**config.mk**
```make
export PLATFORM = asap7
export DESIGN_NAME = parking_gate_ctrl_flat
export DESIGN_NICKNAME = d
export VERILOG_FILES = /design/src/rtl/parking_pkg.sv /design/src/rtl/parking_gate_ctrl_if.sv /design/src/rtl/gate_timer.sv /design/src/rtl/parking_gate_ctrl.sv /design/src/flat_wrapper.sv
export SDC_FILE = /design/constraint.sdc
export NUM_CORES = 1
export LEC_CHECK = 0
export BUFFER_PORTS_ARGS = -buffer_cell BUFx2_ASAP7_75t_R
export CAP_MARGIN = 40
export CORE_ASPECT_RATIO = 0.5
export CORE_MARGIN = 1
export CORE_UTILIZATION = 65
export CORNER = BC
export CTS_BUF_LIST = BUFx4_ASAP7_75t_R
export DETAILED_ROUTE_END_ITERATION = 16
export PLACE_DENSITY = 0.86
export SLEW_MARGIN = 30
export SYNTH_ARGS = -nofsm -noshare
export SYNTH_HDL_FRONTEND = slang
export SYNTH_HIERARCHICAL = 1
export SYNTH_MINIMUM_KEEP_SIZE = 0
export SYNTH_SLANG_ARGS = --single-unit
```
**constraint.sdc**
```tcl
# times in ps, capacitances in fF
create_clock -name clk -period 420 [get_ports clk]
set_input_delay 21 -clock clk [delete_from_list [all_inputs] [get_ports clk]]
set_output_delay 21 -clock clk [all_outputs]
set_load 10 [all_outputs]
```
**src/rtl/parking_pkg.sv**
```systemverilog
// parking_pkg: shared state type, direction encoding and default timing for the parking gate controller.
package parking_pkg;
   typedef enum logic [1:0] {IDLE, SERVE, CLOSE} state_t;
   localparam logic DIR_IN  = 1'b1;
   localparam logic DIR_OUT = 1'b0;
   localparam int DEF_CAPACITY     = 7;
   localparam int DEF_OPEN_CYCLES  = 50_000_000;
   localparam int DEF_CLOSE_CYCLES = 5_000_000;
endpackage

```
**src/rtl/parking_gate_ctrl_if.sv**
```systemverilog
// parking_gate_ctrl_if: lane requests, passage pulses and counter/barrier controls of the gate scheduler.
interface parking_gate_ctrl_if #(parameter int CNT_W = 3);
   logic             req_in, req_out, pass_in, pass_out;
   logic [CNT_W-1:0] count;
   logic             gate_open, grant_in, grant_out, cnt_en, cnt_up, full, err_unauth;
   modport master (
      output req_in, req_out, pass_in, pass_out, count,
      input  gate_open, grant_in, grant_out, cnt_en, cnt_up, full, err_unauth
   );
   modport slave (
      input  req_in, req_out, pass_in, pass_out, count,
      output gate_open, grant_in, grant_out, cnt_en, cnt_up, full, err_unauth
   );
endinterface

```
**src/rtl/gate_timer.sv**
```systemverilog
// gate_timer: loadable down-counter that stops at zero and flags it.
module gate_timer #(
   parameter int TMR_W = 8
) (
   input  logic             clk,
   input  logic             reset,
   input  logic             load_i,
   input  logic [TMR_W-1:0] load_val_i,
   output logic             zero_o
);
   logic [TMR_W-1:0] cnt_q;
   always_ff @(posedge clk or negedge reset)
      if (!reset) cnt_q <= '0;
      else if (load_i) cnt_q <= load_val_i;
      else if (cnt_q != '0) cnt_q <= cnt_q - 1'b1;
   assign zero_o = cnt_q == '0;
endmodule

```
**src/rtl/parking_gate_ctrl.sv**
```systemverilog
// parking_gate_ctrl: round-robin entry/exit arbitration for one barrier with capacity gating,
// open-window timeout, close guard time and occupancy counter control.
module parking_gate_ctrl
   import parking_pkg::*;
#(
   parameter int CNT_W        = 3,
   parameter int CAPACITY     = DEF_CAPACITY,
   parameter int OPEN_CYCLES  = DEF_OPEN_CYCLES,
   parameter int CLOSE_CYCLES = DEF_CLOSE_CYCLES,
   parameter int TMR_W        = $clog2((OPEN_CYCLES > CLOSE_CYCLES ? OPEN_CYCLES : CLOSE_CYCLES) + 1)
) (
   input logic                clk,
   input logic                reset,
   parking_gate_ctrl_if.slave bus
);
   localparam logic [CNT_W-1:0] CAP      = CNT_W'(CAPACITY);
   localparam logic [TMR_W-1:0] OPEN_LD  = TMR_W'(OPEN_CYCLES - 1);
   localparam logic [TMR_W-1:0] CLOSE_LD = TMR_W'(CLOSE_CYCLES - 1);
   state_t             state_q, state_d;
   logic               last_out_q, last_out_d;
   logic               gate_open_q, gate_open_d, grant_in_q, grant_in_d, grant_out_q, grant_out_d;
   logic               cnt_en_q, cnt_en_d, cnt_up_q, cnt_up_d, err_q, err_d;
   logic               elig_in, elig_out, serve_in, serve_out, match;
   logic               tmr_load, tmr_zero;
   logic [TMR_W-1:0]   tmr_val;
   gate_timer #(.TMR_W(TMR_W)) u_timer (
      .clk       (clk),
      .reset     (reset),
      .load_i    (tmr_load),
      .load_val_i(tmr_val),
      .zero_o    (tmr_zero)
   );
   // last_out_q doubles as the granted lane while in SERVE: 1 = exit
   always_comb begin
      elig_in   = bus.req_in && bus.count < CAP;
      elig_out  = bus.req_out && bus.count != '0;
      serve_in  = state_q == SERVE && !last_out_q;
      serve_out = state_q == SERVE && last_out_q;
      match     = (serve_in && bus.pass_in) || (serve_out && bus.pass_out);
      state_d    = state_q;
      last_out_d = last_out_q;
      tmr_load   = 1'b0;
      tmr_val    = CLOSE_LD;
      case (state_q)
         IDLE: if (elig_in || elig_out) begin
            state_d    = SERVE;
            last_out_d = (elig_in && elig_out) ? !last_out_q : elig_out;
            tmr_load   = 1'b1;
            tmr_val    = OPEN_LD;
         end
         SERVE: if (match || tmr_zero) begin
            state_d  = CLOSE;
            tmr_load = 1'b1;
         end
         CLOSE: if (tmr_zero) state_d = IDLE;
         default: state_d = IDLE;
      endcase
      gate_open_d = state_d == SERVE;
      grant_in_d  = state_d == SERVE && !last_out_d;
      grant_out_d = state_d == SERVE && last_out_d;
      cnt_en_d    = match;
      cnt_up_d    = match ? (serve_in ? DIR_IN : DIR_OUT) : cnt_up_q;
      err_d       = (bus.pass_in && !serve_in) || (bus.pass_out && !serve_out);
   end
   always_ff @(posedge clk or negedge reset)
      if (!reset) begin
         state_q     <= IDLE;
         last_out_q  <= 1'b1;
         gate_open_q <= 1'b0;
         grant_in_q  <= 1'b0;
         grant_out_q <= 1'b0;
         cnt_en_q    <= 1'b0;
         cnt_up_q    <= 1'b0;
         err_q       <= 1'b0;
      end else begin
         state_q     <= state_d;
         last_out_q  <= last_out_d;
         gate_open_q <= gate_open_d;
         grant_in_q  <= grant_in_d;
         grant_out_q <= grant_out_d;
         cnt_en_q    <= cnt_en_d;
         cnt_up_q    <= cnt_up_d;
         err_q       <= err_d;
      end
   assign bus.gate_open  = gate_open_q;
   assign bus.grant_in   = grant_in_q;
   assign bus.grant_out  = grant_out_q;
   assign bus.cnt_en     = cnt_en_q;
   assign bus.cnt_up     = cnt_up_q;
   assign bus.err_unauth = err_q;
   assign bus.full       = bus.count >= CAP;
endmodule

```
**src/flat_wrapper.sv**
```systemverilog
// flat-port wrapper written by rule: the top's interface ports become plain ports
module parking_gate_ctrl_flat import parking_pkg::*;
#(
   parameter int CNT_W        = 3,
   parameter int CAPACITY     = DEF_CAPACITY,
   parameter int OPEN_CYCLES  = DEF_OPEN_CYCLES,
   parameter int CLOSE_CYCLES = DEF_CLOSE_CYCLES,
   parameter int TMR_W        = $clog2((OPEN_CYCLES > CLOSE_CYCLES ? OPEN_CYCLES : CLOSE_CYCLES) + 1)
)
  (clk, reset, bus_req_in, bus_req_out, bus_pass_in, bus_pass_out, bus_count, bus_gate_open, bus_grant_in, bus_grant_out, bus_cnt_en, bus_cnt_up, bus_full, bus_err_unauth);
  parking_gate_ctrl_if #(.CNT_W(CNT_W)) bus_i ();
  input logic clk;
  input logic reset;
  input wire logic [$bits(bus_i.req_in)-1:0] bus_req_in;
  input wire logic [$bits(bus_i.req_out)-1:0] bus_req_out;
  input wire logic [$bits(bus_i.pass_in)-1:0] bus_pass_in;
  input wire logic [$bits(bus_i.pass_out)-1:0] bus_pass_out;
  input wire logic [$bits(bus_i.count)-1:0] bus_count;
  output wire logic [$bits(bus_i.gate_open)-1:0] bus_gate_open;
  output wire logic [$bits(bus_i.grant_in)-1:0] bus_grant_in;
  output wire logic [$bits(bus_i.grant_out)-1:0] bus_grant_out;
  output wire logic [$bits(bus_i.cnt_en)-1:0] bus_cnt_en;
  output wire logic [$bits(bus_i.cnt_up)-1:0] bus_cnt_up;
  output wire logic [$bits(bus_i.full)-1:0] bus_full;
  output wire logic [$bits(bus_i.err_unauth)-1:0] bus_err_unauth;
  assign bus_i.req_in = bus_req_in;
  assign bus_i.req_out = bus_req_out;
  assign bus_i.pass_in = bus_pass_in;
  assign bus_i.pass_out = bus_pass_out;
  assign bus_i.count = bus_count;
  assign bus_gate_open = bus_i.gate_open;
  assign bus_grant_in = bus_i.grant_in;
  assign bus_grant_out = bus_i.grant_out;
  assign bus_cnt_en = bus_i.cnt_en;
  assign bus_cnt_up = bus_i.cnt_up;
  assign bus_full = bus_i.full;
  assign bus_err_unauth = bus_i.err_unauth;
  parking_gate_ctrl #(.CNT_W(CNT_W), .CAPACITY(CAPACITY), .OPEN_CYCLES(OPEN_CYCLES), .CLOSE_CYCLES(CLOSE_CYCLES), .TMR_W(TMR_W)) u_core (.clk(clk), .reset(reset), .bus(bus_i));
endmodule
```
==> results.txt, run 1 <==
status: finished, final reports clean
Post-synth top flop: DFFASRHQNx1
H-tree depth: 2
vias in the first global route: 2076
r2r endpoint: u_core/u_timer/cnt_q[18]
Seq/Total Area, Yosys: 39.9%
Netlist Area Pre-Place: 32.3 sq um
Worst-path clk slew: 16 ps
crit path buf inv count: 2
power per cell area: 21000 nW/um^2
RD Place Congestion: 0.573
final setup margin: 73.6 ps
total clock sinks: 34
area post-placement: 35.8 sq um
final instance area: 36.6 sq um
Top-Level Pins: 16
Max Buffers Root-to-Sink: 2
Hold Vio Cnt, Final: 0
die height: 6.98 um
# port buffers: 15
Final ANT Viol Nets: 0
Cells after Synth: 214
hold_sp: bus_pass_in
list of most frequent post-synthesis cells: 34 x DFFASRHQNx1, 23 x AND2x2, 21 x OA21x2
fmax: 2.89 GHz
Worst EP required: 448 ps
arrival time at the worst endpoint: 374 ps
worst-path cell chain: AND5x2, AND2x2, NAND3x1, INVx1, AO211x2, AO21x2, INVx1, AND2x2, NAND3x1, OA21x2, OA21x2
diodes inserted: 0
DRC viols: 0
global-route wire length before repair: 933 um
Final Net Count: 287
Worst R2R Start: u_core/u_timer/cnt_q[0]
CP delay by family, top: simple AND/OR/NAND/NOR gates
Yosys Warn Count: 34
Vias: 2196
post-synthesis async set-or-reset flop share: 100%
Pwr Total: 0.769 mW
FILL cells: 255
Hold Slack: 5.19 ps
count leader, synth: DFFASRHQNx1
maxcap violations: 0
DP Worst Slack: 80.4 ps
Final Slew Violations: 0
die footprint: 83.6 sq um
final core utilization: 75.7%
post-synth cell types: 39
Initial DRC Count: 57
CTS resizes: 0
Worst Path Max Fanout: 31
area leader, netlist: DFFASRHQNx1
minimum clock period: 346 ps
#FFs+latches synth: 34
CP max-delay cell: DFFASRHQNx1
core area: 48.3 sq um
# setup viols final: 0
share of cells above drive strength 1: 40.6%
number of CTS-inserted buffers: 5
final period utilization: 82.5%
Peak VDD IR: 6.49 mV
Worst slew margin: 63.6%
Clock Latency Late Sink: 41 ps
vias per inst: 6.99
synth top area cells: DFFASRHQNx1 40%, OA21x2 6.6%, XNOR2x2 6.5%
die width: 12.0 um
worst clock skew: 2.29 ps
non-filler cells, final: 314
unrepaired setup endpoints after global routing: false
wire per inst: 1.77 um
final WL: 556 um
Final HPWL DP: 401 um
Overall Global Routing Usage: 8.79%
Yosys top cell area share: 39.9%
largest net degree at the start of global routing: 35
Post-Place Cells: 305
Hold Path Class: in2reg
cell depth of the worst hold path: 3
worst reg2reg path depth: 11
crit path kind: reg2reg
Root Buffer: BUFx4
CTS tree: built
Worst-Margin Slew: 116 ps
flop2flop setup slack: 74 ps
final setup TNS: 0 ps
Min-Delay Endpoint: u_core/bus.grant_in
Worst Setup End Kind: flip-flop
Initial Util: 66.9%
CP peak stage delay: 57 ps
static leakage: 18.1 nW
P&R area growth vs syn: 13.2%
Mean Syn Cell Area: 0.151 sq um
iteration count of the initial detailed-routing pass: 4
FP Rows: 18
gr ovfl total: 0
Setup crit start kind: flip-flop
layout by cell type (no fill, tap or decap), types with 2 or more instances in the layout:
| cell type | Yosys | final |
|---|---|---|
| AND4x1 | 7 | 7 |
| AO221x1 | 3 | 3 |
| AND3x1 | 14 | 14 |
| AO21x1 | 12 | 12 |
| AND3x2 | 3 | 3 |
| XNOR2x1 | 2 | 2 |
| INVx1 | 17 | 17 |
| OA31x2 | 2 | 2 |
| OA211x2 | 2 | 2 |
| XNOR2x2 | 13 | 13 |
| AND4x2 | 4 | 4 |
| AND5x2 | 4 | 4 |
| AND5x1 | 3 | 3 |
| AO21x2 | 4 | 4 |
| AOI21x1 | 2 | 2 |
| TIEHIx1 | 2 | 45 |
| AOI211x1 | 3 | 3 |
| OR2x2 | 3 | 3 |
| AND2x2 | 23 | 23 |
| NAND2x1 | 2 | 2 |
| OA21x2 | 21 | 21 |
| AO22x2 | 2 | 2 |
| NOR2x1 | 4 | 4 |
| TIELOx1 | 1 | 5 |
| OA22x2 | 2 | 2 |
| INVx2 | 1 | 3 |
| BUFx2 | 5 | 17 |
| NAND3x1 | 3 | 3 |
| BUFx4 | 0 | 5 |
| DFFASRHQNx1 | 34 | 34 |
| AO22x1 | 2 | 2 |
| OR3x1 | 4 | 4 |
logic make-up (layout without fill, tap and decap cells):
family,after synthesis,after routing,share of synthesized area [%]
and+or+nand+nor,79,79,26.4
AOI/OAI and AO/OA,56,56,20.3
DFF,34,34,39.9
buffers and inverters,26,43,4.97
xor gates and xnor gates,16,16,8.04
other,3,50,0.406
where the power goes:
group | switching [mW] | internal [mW] | leakage, nW
combinational | 0.199 | 0.221 | 13.7
clock | 0.0406 | 0.0301 | 0.446
sequential | 0.0711 | 0.206 | 3.91
total | 0.311 | 0.458 | 18.1
worst min-delay path: cells and delay by family:
kind | cells | cell delay (ps)
compound gates | 1 | 7
buf+inv | 1 | 13
simple gates | 1 | 18
layout make-up:
type	count	area, sq um	area share [%]
inverter	18	0.802	2.19
sequential	34	12.9	35.3
tap	36	1.05	2.87
clock buffer	5	0.510	1.40
multi-input combinational	151	17.7	48.3
clock inverter	2	0.117	0.319
tie	50	2.19	5.98
timing repair buffer	18	1.33	3.63
routing by layer:
metal	vias up	GRT usage [%]	routed length (um)
M1	835	-	-
M2	1198	19.6	196
M3	150	18.3	284
M4	13	2.99	65
M5	0	2.15	10
M6	0	0	0
M7	-	0	0
timing repair:
| item | 4_1_cts | 5_1_grt |
|---|---|---|
| endpoints found under the hold margin | 6 | 1 |
| hold buffers | 1 | 1 |
| setup buffers | 0 | 0 |
registers in the layout, summed over array words and instances, names as in the netlist:
signal,count
u_core/bus.cnt_en,1
u_core/bus.cnt_up,1
u_core/bus.err_unauth,1
u_core/bus.grant_in,1
u_core/bus.grant_out,1
u_core/last_out_q,1
u_core/state_q,2
u_core/u_timer/cnt_q,26
how the worst max path moves through the flow:
stage                       startpoint                       end  slack, ps  cells after the start
2_1_floorplan  u_core/u_timer/cnt_q[0]  u_core/u_timer/cnt_q[17]        128                     12
3_3_place_gp   u_core/u_timer/cnt_q[0]  u_core/u_timer/cnt_q[17]         84                     11
3_5_place_dp   u_core/u_timer/cnt_q[0]  u_core/u_timer/cnt_q[17]         80                     11
4_1_cts        u_core/u_timer/cnt_q[0]  u_core/u_timer/cnt_q[18]         77                     11
5_1_grt        u_core/u_timer/cnt_q[9]  u_core/u_timer/cnt_q[18]         62                     11
6_report       u_core/u_timer/cnt_q[0]  u_core/u_timer/cnt_q[18]         74                     11
(Power assumes the default switching activity.)
==> inputs of run 2 (changes only) <==
Settings changed: CORE_UTILIZATION 65 to 62, PLACE_DENSITY 0.86 to 0.83.
Clock period 420 ps to 360 ps, I/O delays scaled along.
==> run 2 against run 1 <==
Sequential power up 17%. Critical path depth unchanged. Total power up 18%. Core utilization down 1.2 points. Worst hold slack worse by 3.2 ps. First-iteration DRC count down 18%. Maximum frequency up 13%. Worst setup slack worse by 20 ps. Critical path type unchanged. Largest power group unchanged.
==> results.txt, run 2 (synthesis results as in run 1) <==
status: finished, final reports clean
Final Net Count: 288 (+0.35%)
FP Rows: 18 (unchanged)
die width: 12.2 um (+2.0%)
Vias: 2211 (+0.68%)
WL M4: 56 um (-14%)
Biggest register: u_core/u_timer/cnt_q
global-route wire length before repair: 953 um (+2.1%)
final period utilization: 85.0% (+2.5 points)
grt peak-use layer: M2
Top Registers: u_core/u_timer/cnt_q x26, u_core/state_q x2
Initial Util: 65.5% (-1.4 points)
gr ovfl total: 0 (unchanged)
max reg flops: 26 (unchanged)
Setup crit start kind: flip-flop
Final ANT Viol Nets: 0 (unchanged)
area of the multi-input gates: 17.7 sq um (unchanged)
M3 Use GR: 17.8% (-0.45 points)
die height: 7.10 um (+1.7%)
worst clock skew: 2.71 ps (+0.419 ps)
M2 Use GR: 19.4% (-0.21 points)
vias in the first global route: 2098 (+1.1%)
largest net degree at the start of global routing: 35 (unchanged)
maxcap violations: 0 (unchanged)
DRC viols: 0 (unchanged)
Final Slew Violations: 0 (unchanged)
Worst-Margin Slew: 113 ps (-3.15 ps)
Worst slew margin: 64.6% (+0.98 points)
final WL: 567 um (+2.0%)
M4 Use GR: 2.67% (-0.32 points)
Worst EP required: 388 ps (-60 ps)
Worst-path clk slew: 16 ps (about the same)
iteration count of the initial detailed-routing pass: 4 (unchanged)
DRT M2 WL: 213 um (+8.7%)
core area: 49.3 sq um (+2.2%)
minimum clock period: 306 ps (-40.5 ps)
Initial DRC Count: 47 (-18%)
Net Switching: 0.365 mW (+17%)
Peak VDD IR: 8.51 mV (+31%)
Hold Slack: 2.02 ps (-3.17 ps)
fmax: 3.27 GHz (+13%)
arrival time at the worst endpoint: 334 ps (-40 ps)
M3 wire length: 285 um (+0.35%)
FILL cells: 280 (+9.8%)
power per cell area: 24700 nW/um^2 (+18%)
vias per inst: 7.00 (about the same)
Overall Global Routing Usage: 8.64% (-0.15 points)
CTS tree: built
die footprint: 86.7 sq um (+3.7%)
Seq pwr share: 35.7% (-0.4 points)
crit path kind: reg2reg
unrepaired setup endpoints after global routing: false
number of CTS-inserted buffers: 5 (unchanged)
# setup viols final: 0 (unchanged)
cell-internal power: 0.543 mW (+19%)
Max Buffers Root-to-Sink: 2 (unchanged)
Worst Path Max Fanout: 9 (-71%)
Hold Path Class: in2reg
Clock Latency Late Sink: 41 ps (about the same)
wire per inst: 1.79 um (+1.3%)
# port buffers: 15 (unchanged)
Final HPWL DP: 407 um (+1.5%)
static leakage: 18.2 nW (+0.77%)
Net Sw Frac: 40.2% (-0.30 points)
Combinational Power Share: 54.3% (-0.4 points)
commonest cells after routing, fill and taps aside: 45 x TIEHIx1, 34 x DFFASRHQNx1, 23 x AND2x2
Root Buffer: BUFx4
RD Place Congestion: 0.539 (-5.9%)
clock share of power: 10.0% (+0.8 points)
Top-Level Pins: 16 (unchanged)
total clock sinks: 34 (unchanged)
H-tree depth: 2 (unchanged)
P&R area growth vs syn: 13.8%
most common cell after layout, fill and taps aside: TIEHIx1
FF+latch area: 12.9 sq um (unchanged)
CTS resizes: 0 (unchanged)
final setup TNS: 0 ps (unchanged)
diodes inserted: 0 (unchanged)
Hold Vio Cnt, Final: 0 (unchanged)
share of cells above drive strength 1: 41.1% (+0.42 points)
Worst Setup End Kind: flip-flop
## run 2: cell types whose count changed in the layout (fill, tap and decap cells not counted), sizes merged
cell  previous run  this run
BUF             23        25
## run 2: stage by stage
stage	area (sq um)	worst slack (ps)	total power [mW]	std cells	utilization, %
after floorplan	34.4	67.9	0.775	261	-
after global placement	35.9	64.4	0.809	306	72.7
final	36.7	54.1	0.908	316	74.5
after CTS	36.7	55.8	0.906	316	74.5
after global routing	36.7	44.2	0.937	316	74.5
after detailed placement	35.9	59.5	0.816	306	72.7
## run 2: final cells by class
type	count	share of cell area [%]
multi-input cells	151	48.1
flip-flops and latches	34	35.1
inverters	18	2.18
clock buffers	6	1.67
well taps	36	2.86
tie cells	50	5.95
clock inverters	2	0.317
repair buffers	19	3.85
## run 2: final timing paths
check                                          from  slack [ps]  cells after the start                        to
max                        u_core/u_timer/cnt_q[11]          54                     11  u_core/u_timer/cnt_q[19]
min                                     bus_pass_in           2                      3       u_core/bus.grant_in
max reg2reg                u_core/u_timer/cnt_q[11]          54                     11  u_core/u_timer/cnt_q[19]
min reg2reg                       u_core/bus.cnt_up          55                      2         u_core/bus.cnt_up
max in group asynchronous                     reset         310                      2         u_core/last_out_q
min in group asynchronous                     reset           6                      2      u_core/bus.grant_out
## run 2: what timing repair did
item                                   4_1_cts  5_1_grt
hold buffers                                 2        0
setup buffers                                0        0
endpoints found under the hold margin       34        0
## run 2: layer usage
metal / vias up / part of all wire, %
M6: 0 / 0
M3: 138 / 50
M2: 1225 / 38
M5: 0 / 1.9
M4: 11 / 9.9
M7: - / 0
M1: 837 / -
## run 2: critical path, stage by stage, from the launching register on
cell and delay (ps):
DFFASRHQNx1 56, AND4x1 33, AND4x1 35, NAND3x1 18, INVx1 20, AO211x2 22, AO21x2 17, INVx1 8
AND2x2 15, NAND3x1 28, OA21x2 22, OA21x2 16
## run 2: power groups by stage
| stage | logic [mW] | clock network [mW] | registers (mW) |
|---|---|---|---|
| 6_report | 0.493 | 0.0906 | 0.324 |
| 5_1_grt | 0.511 | 0.0958 | 0.329 |
| 4_1_cts | 0.492 | 0.0909 | 0.324 |
| 3_5_place_dp | 0.489 | 0 | 0.327 |
| 3_3_place_gp | 0.485 | 0 | 0.325 |
| 2_1_floorplan | 0.463 | 0 | 0.312 |
==> inputs of run 3 (changes only) <==
Settings changed: CORE_UTILIZATION 62 to 56, PLACE_DENSITY 0.83 to 0.79.
Clock period 360 ps to 250 ps, I/O delays scaled along.
==> run 3 against run 2 <==
The run now ends with negative hold slack unresolved. Worst setup slack lost 52 ps. Critical path depth is the same. Non-clock buffer count grew 30. Via count grew 8.0%. Sequential share of layout area shrank 3.0 points. Clock skew grew 0.70 ps. Clock power grew 40%. Highest routed layer unchanged.
==> results.txt, run 3 (synthesis results as in run 1) <==
status: finished, violations left
failing checks: negative hold slack
vias in the first global route: 2130 (+1.5%)
Final Slew Violations: 0 (unchanged)
final core utilization: 73.2% (-1.3 points)
share of cells above drive strength 1: 48.2% (+7.2 points)
Hold Slack: -0.811 ps (-2.83 ps)
Worst-Margin Slew: 109 ps (-4.33 ps)
commonest cells after routing, fill and taps aside: 45 x TIEHIx1, 34 x DFFASRHQNx1, 28 x BUFx3
final period utilization: 99.1% (+14 points)
max reg flops: 26 (unchanged)
Net Switching: 0.566 mW (+55%)
H-tree depth: 2 (unchanged)
Final HPWL DP: 434 um (+6.8%)
Biggest register: u_core/u_timer/cnt_q
Final ANT Viol Nets: 0 (unchanged)
most common cell after layout, fill and taps aside: TIEHIx1
core area: 54.9 sq um (+11%)
final WL: 599 um (+5.6%)
Worst R2R Start: u_core/u_timer/cnt_q[17]
worst-path cell chain: AND5x1, AND4x2, NAND3x2, INVx2, AO211x2, AO21x2, INVx2, AND2x4, NAND3x1, OA21x2, OA21x2
gr ovfl total: 0 (unchanged)
number of CTS-inserted buffers: 5 (unchanged)
Initial DRC Count: 50 (+6.4%)
minimum clock period: 248 ps (-58.1 ps)
static leakage: 21.3 nW (+17%)
power per cell area: 35800 nW/um^2 (+45%)
Setup crit start kind: flip-flop
Worst slew margin: 66.0% (+1.4 points)
global-route wire length before repair: 977 um (+2.5%)
# setup viols final: 0 (unchanged)
r2r endpoint: u_core/u_timer/cnt_q[18]
Final Net Count: 319 (+11%)
Top-Level Pins: 16 (unchanged)
final setup margin: 2.22 ps (-51.9 ps)
CP delay by family, top: simple AND/OR/NAND/NOR gates
wire per inst: 1.72 um (-4.3%)
Worst EP required: 280 ps (-108 ps)
CP peak stage delay: 45 ps (-12 ps)
Combinational Power Share: 61.8% (+7.5 points)
worst reg2reg path depth: 11 (unchanged)
Worst Path Max Fanout: 4 (-5)
diodes inserted: 0 (unchanged)
# port buffers: 15 (unchanged)
arrival time at the worst endpoint: 278 ps (-56 ps)
Seq pwr share: 29.3% (-6.4 points)
die width: 12.7 um (+4.4%)
Max Buffers Root-to-Sink: 2 (unchanged)
RD Place Congestion: 0.559 (+3.6%)
crit path kind: reg2reg
DRC viols: 0 (unchanged)
CP max-delay cell: DFFASRHQNx1
die height: 7.37 um (+3.8%)
Worst-path clk slew: 18 ps (+2 ps)
Peak VDD IR: 12.7 mV (+49%)
largest net degree at the start of global routing: 35 (unchanged)
Clock Latency Late Sink: 42 ps (about the same)
fmax: 4.04 GHz (+23%)
die footprint: 93.9 sq um (+8.3%)
final instance area: 40.2 sq um (+9.3%)
Hold Vio Cnt, Final: 9 (+9)
Overall Global Routing Usage: 8.28% (-0.36 points)
flop2flop setup slack: 2 ps (-52 ps)
Root Buffer: BUFx4
cell-internal power: 0.872 mW (+60%)
maxcap violations: 0 (unchanged)
DP Worst Slack: -1.30 ps (-60.8 ps)
unrepaired setup endpoints after global routing: true
FP Rows: 19 (+1)
iteration count of the initial detailed-routing pass: 2 (-2)
CTS tree: built
crit path buf inv count: 2 (unchanged)
Initial Util: 58.9% (-6.6 points)
worst clock skew: 3.41 ps (+0.701 ps)
vias per inst: 6.84 (-2.2%)
Hold Path Class: in2async
Worst Setup End Kind: flip-flop
clock share of power: 8.9% (-1.1 points)
Net Sw Frac: 39.4% (-0.79 points)
area post-placement: 38.7 sq um (+7.8%)
Vias: 2387 (+8.0%)
total clock sinks: 34 (unchanged)
Top Registers: u_core/u_timer/cnt_q x26, u_core/state_q x2
P&R area growth vs syn: 24.3%
-- run 3: cell type report --
type,instances,area (sq um)
clock buffers,5,0.510
clock inverters,3,0.204
fillers,281,14.7
inverters,18,0.831
multi-input cells,152,18.3
flip-flops and latches,34,12.9
well taps,38,1.11
tie cells,50,2.19
repair buffers,49,4.10
-- run 3: metrics by stage --
| stage | total power, mW | TNS (ps) | hold WS [ps] | std cells |
|---|---|---|---|---|
| floorplan | 1.13 | -128 | -13.3 | 261 |
| global placement | 1.28 | 0 | 34.1 | 334 |
| detailed placement | 1.29 | -8.17 | 35.7 | 334 |
| CTS | 1.42 | 0 | 2.12 | 347 |
| global route | 1.48 | -6.60 | 1.98 | 349 |
| finish | 1.44 | 0 | -0.811 | 349 |
-- run 3: repair_timing --
| item | in CTS | in global routing |
|---|---|---|
| setup endpoints to repair | 8 | 11 |
| pin swaps | 0 | 1 |
| cloned | 0 | 1 |
| endpoints found under the hold margin | 36 | 0 |
| setup buffers | 1 | 1 |
| hold buffers | 4 | 0 |
| gates resized for setup | 0 | 2 |
-- run 3: power groups by stage --
stage          logic (mW)  registers [mW]  clock network (mW)
2_1_floorplan       0.679           0.450                   0
3_3_place_gp        0.852           0.425                   0
3_5_place_dp        0.862           0.426                   0
4_1_cts             0.876           0.420               0.128
5_1_grt             0.919           0.425               0.134
6_report            0.889           0.421               0.127
-- run 3: worst max path at each step --
stage,startpoint,depth (start not counted),endpoint
finish,u_core/u_timer/cnt_q[17],11,u_core/u_timer/cnt_q[18]
global route,u_core/u_timer/cnt_q[17],11,u_core/u_timer/cnt_q[18]
CTS,u_core/u_timer/cnt_q[24],11,u_core/u_timer/cnt_q[21]
detailed placement,u_core/u_timer/cnt_q[15],11,u_core/u_timer/cnt_q[18]
global placement,u_core/u_timer/cnt_q[15],11,u_core/u_timer/cnt_q[17]
floorplan,u_core/u_timer/cnt_q[9],11,u_core/u_timer/cnt_q[17]
-- run 3: metal layers --
layer,GRT usage [%],wire [um]
M4,2.39,62
M2,18.4,234
M5,2.16,11
M6,0,0
M7,0,0
M3,17.5,291
-- run 3: worst reg2reg max path: cells and delay by family, from the launching register on --
family          cells  stage delay [ps]
compound gates      4               70
simple gates        5              107
flops               1               44
buf+inv             2               15
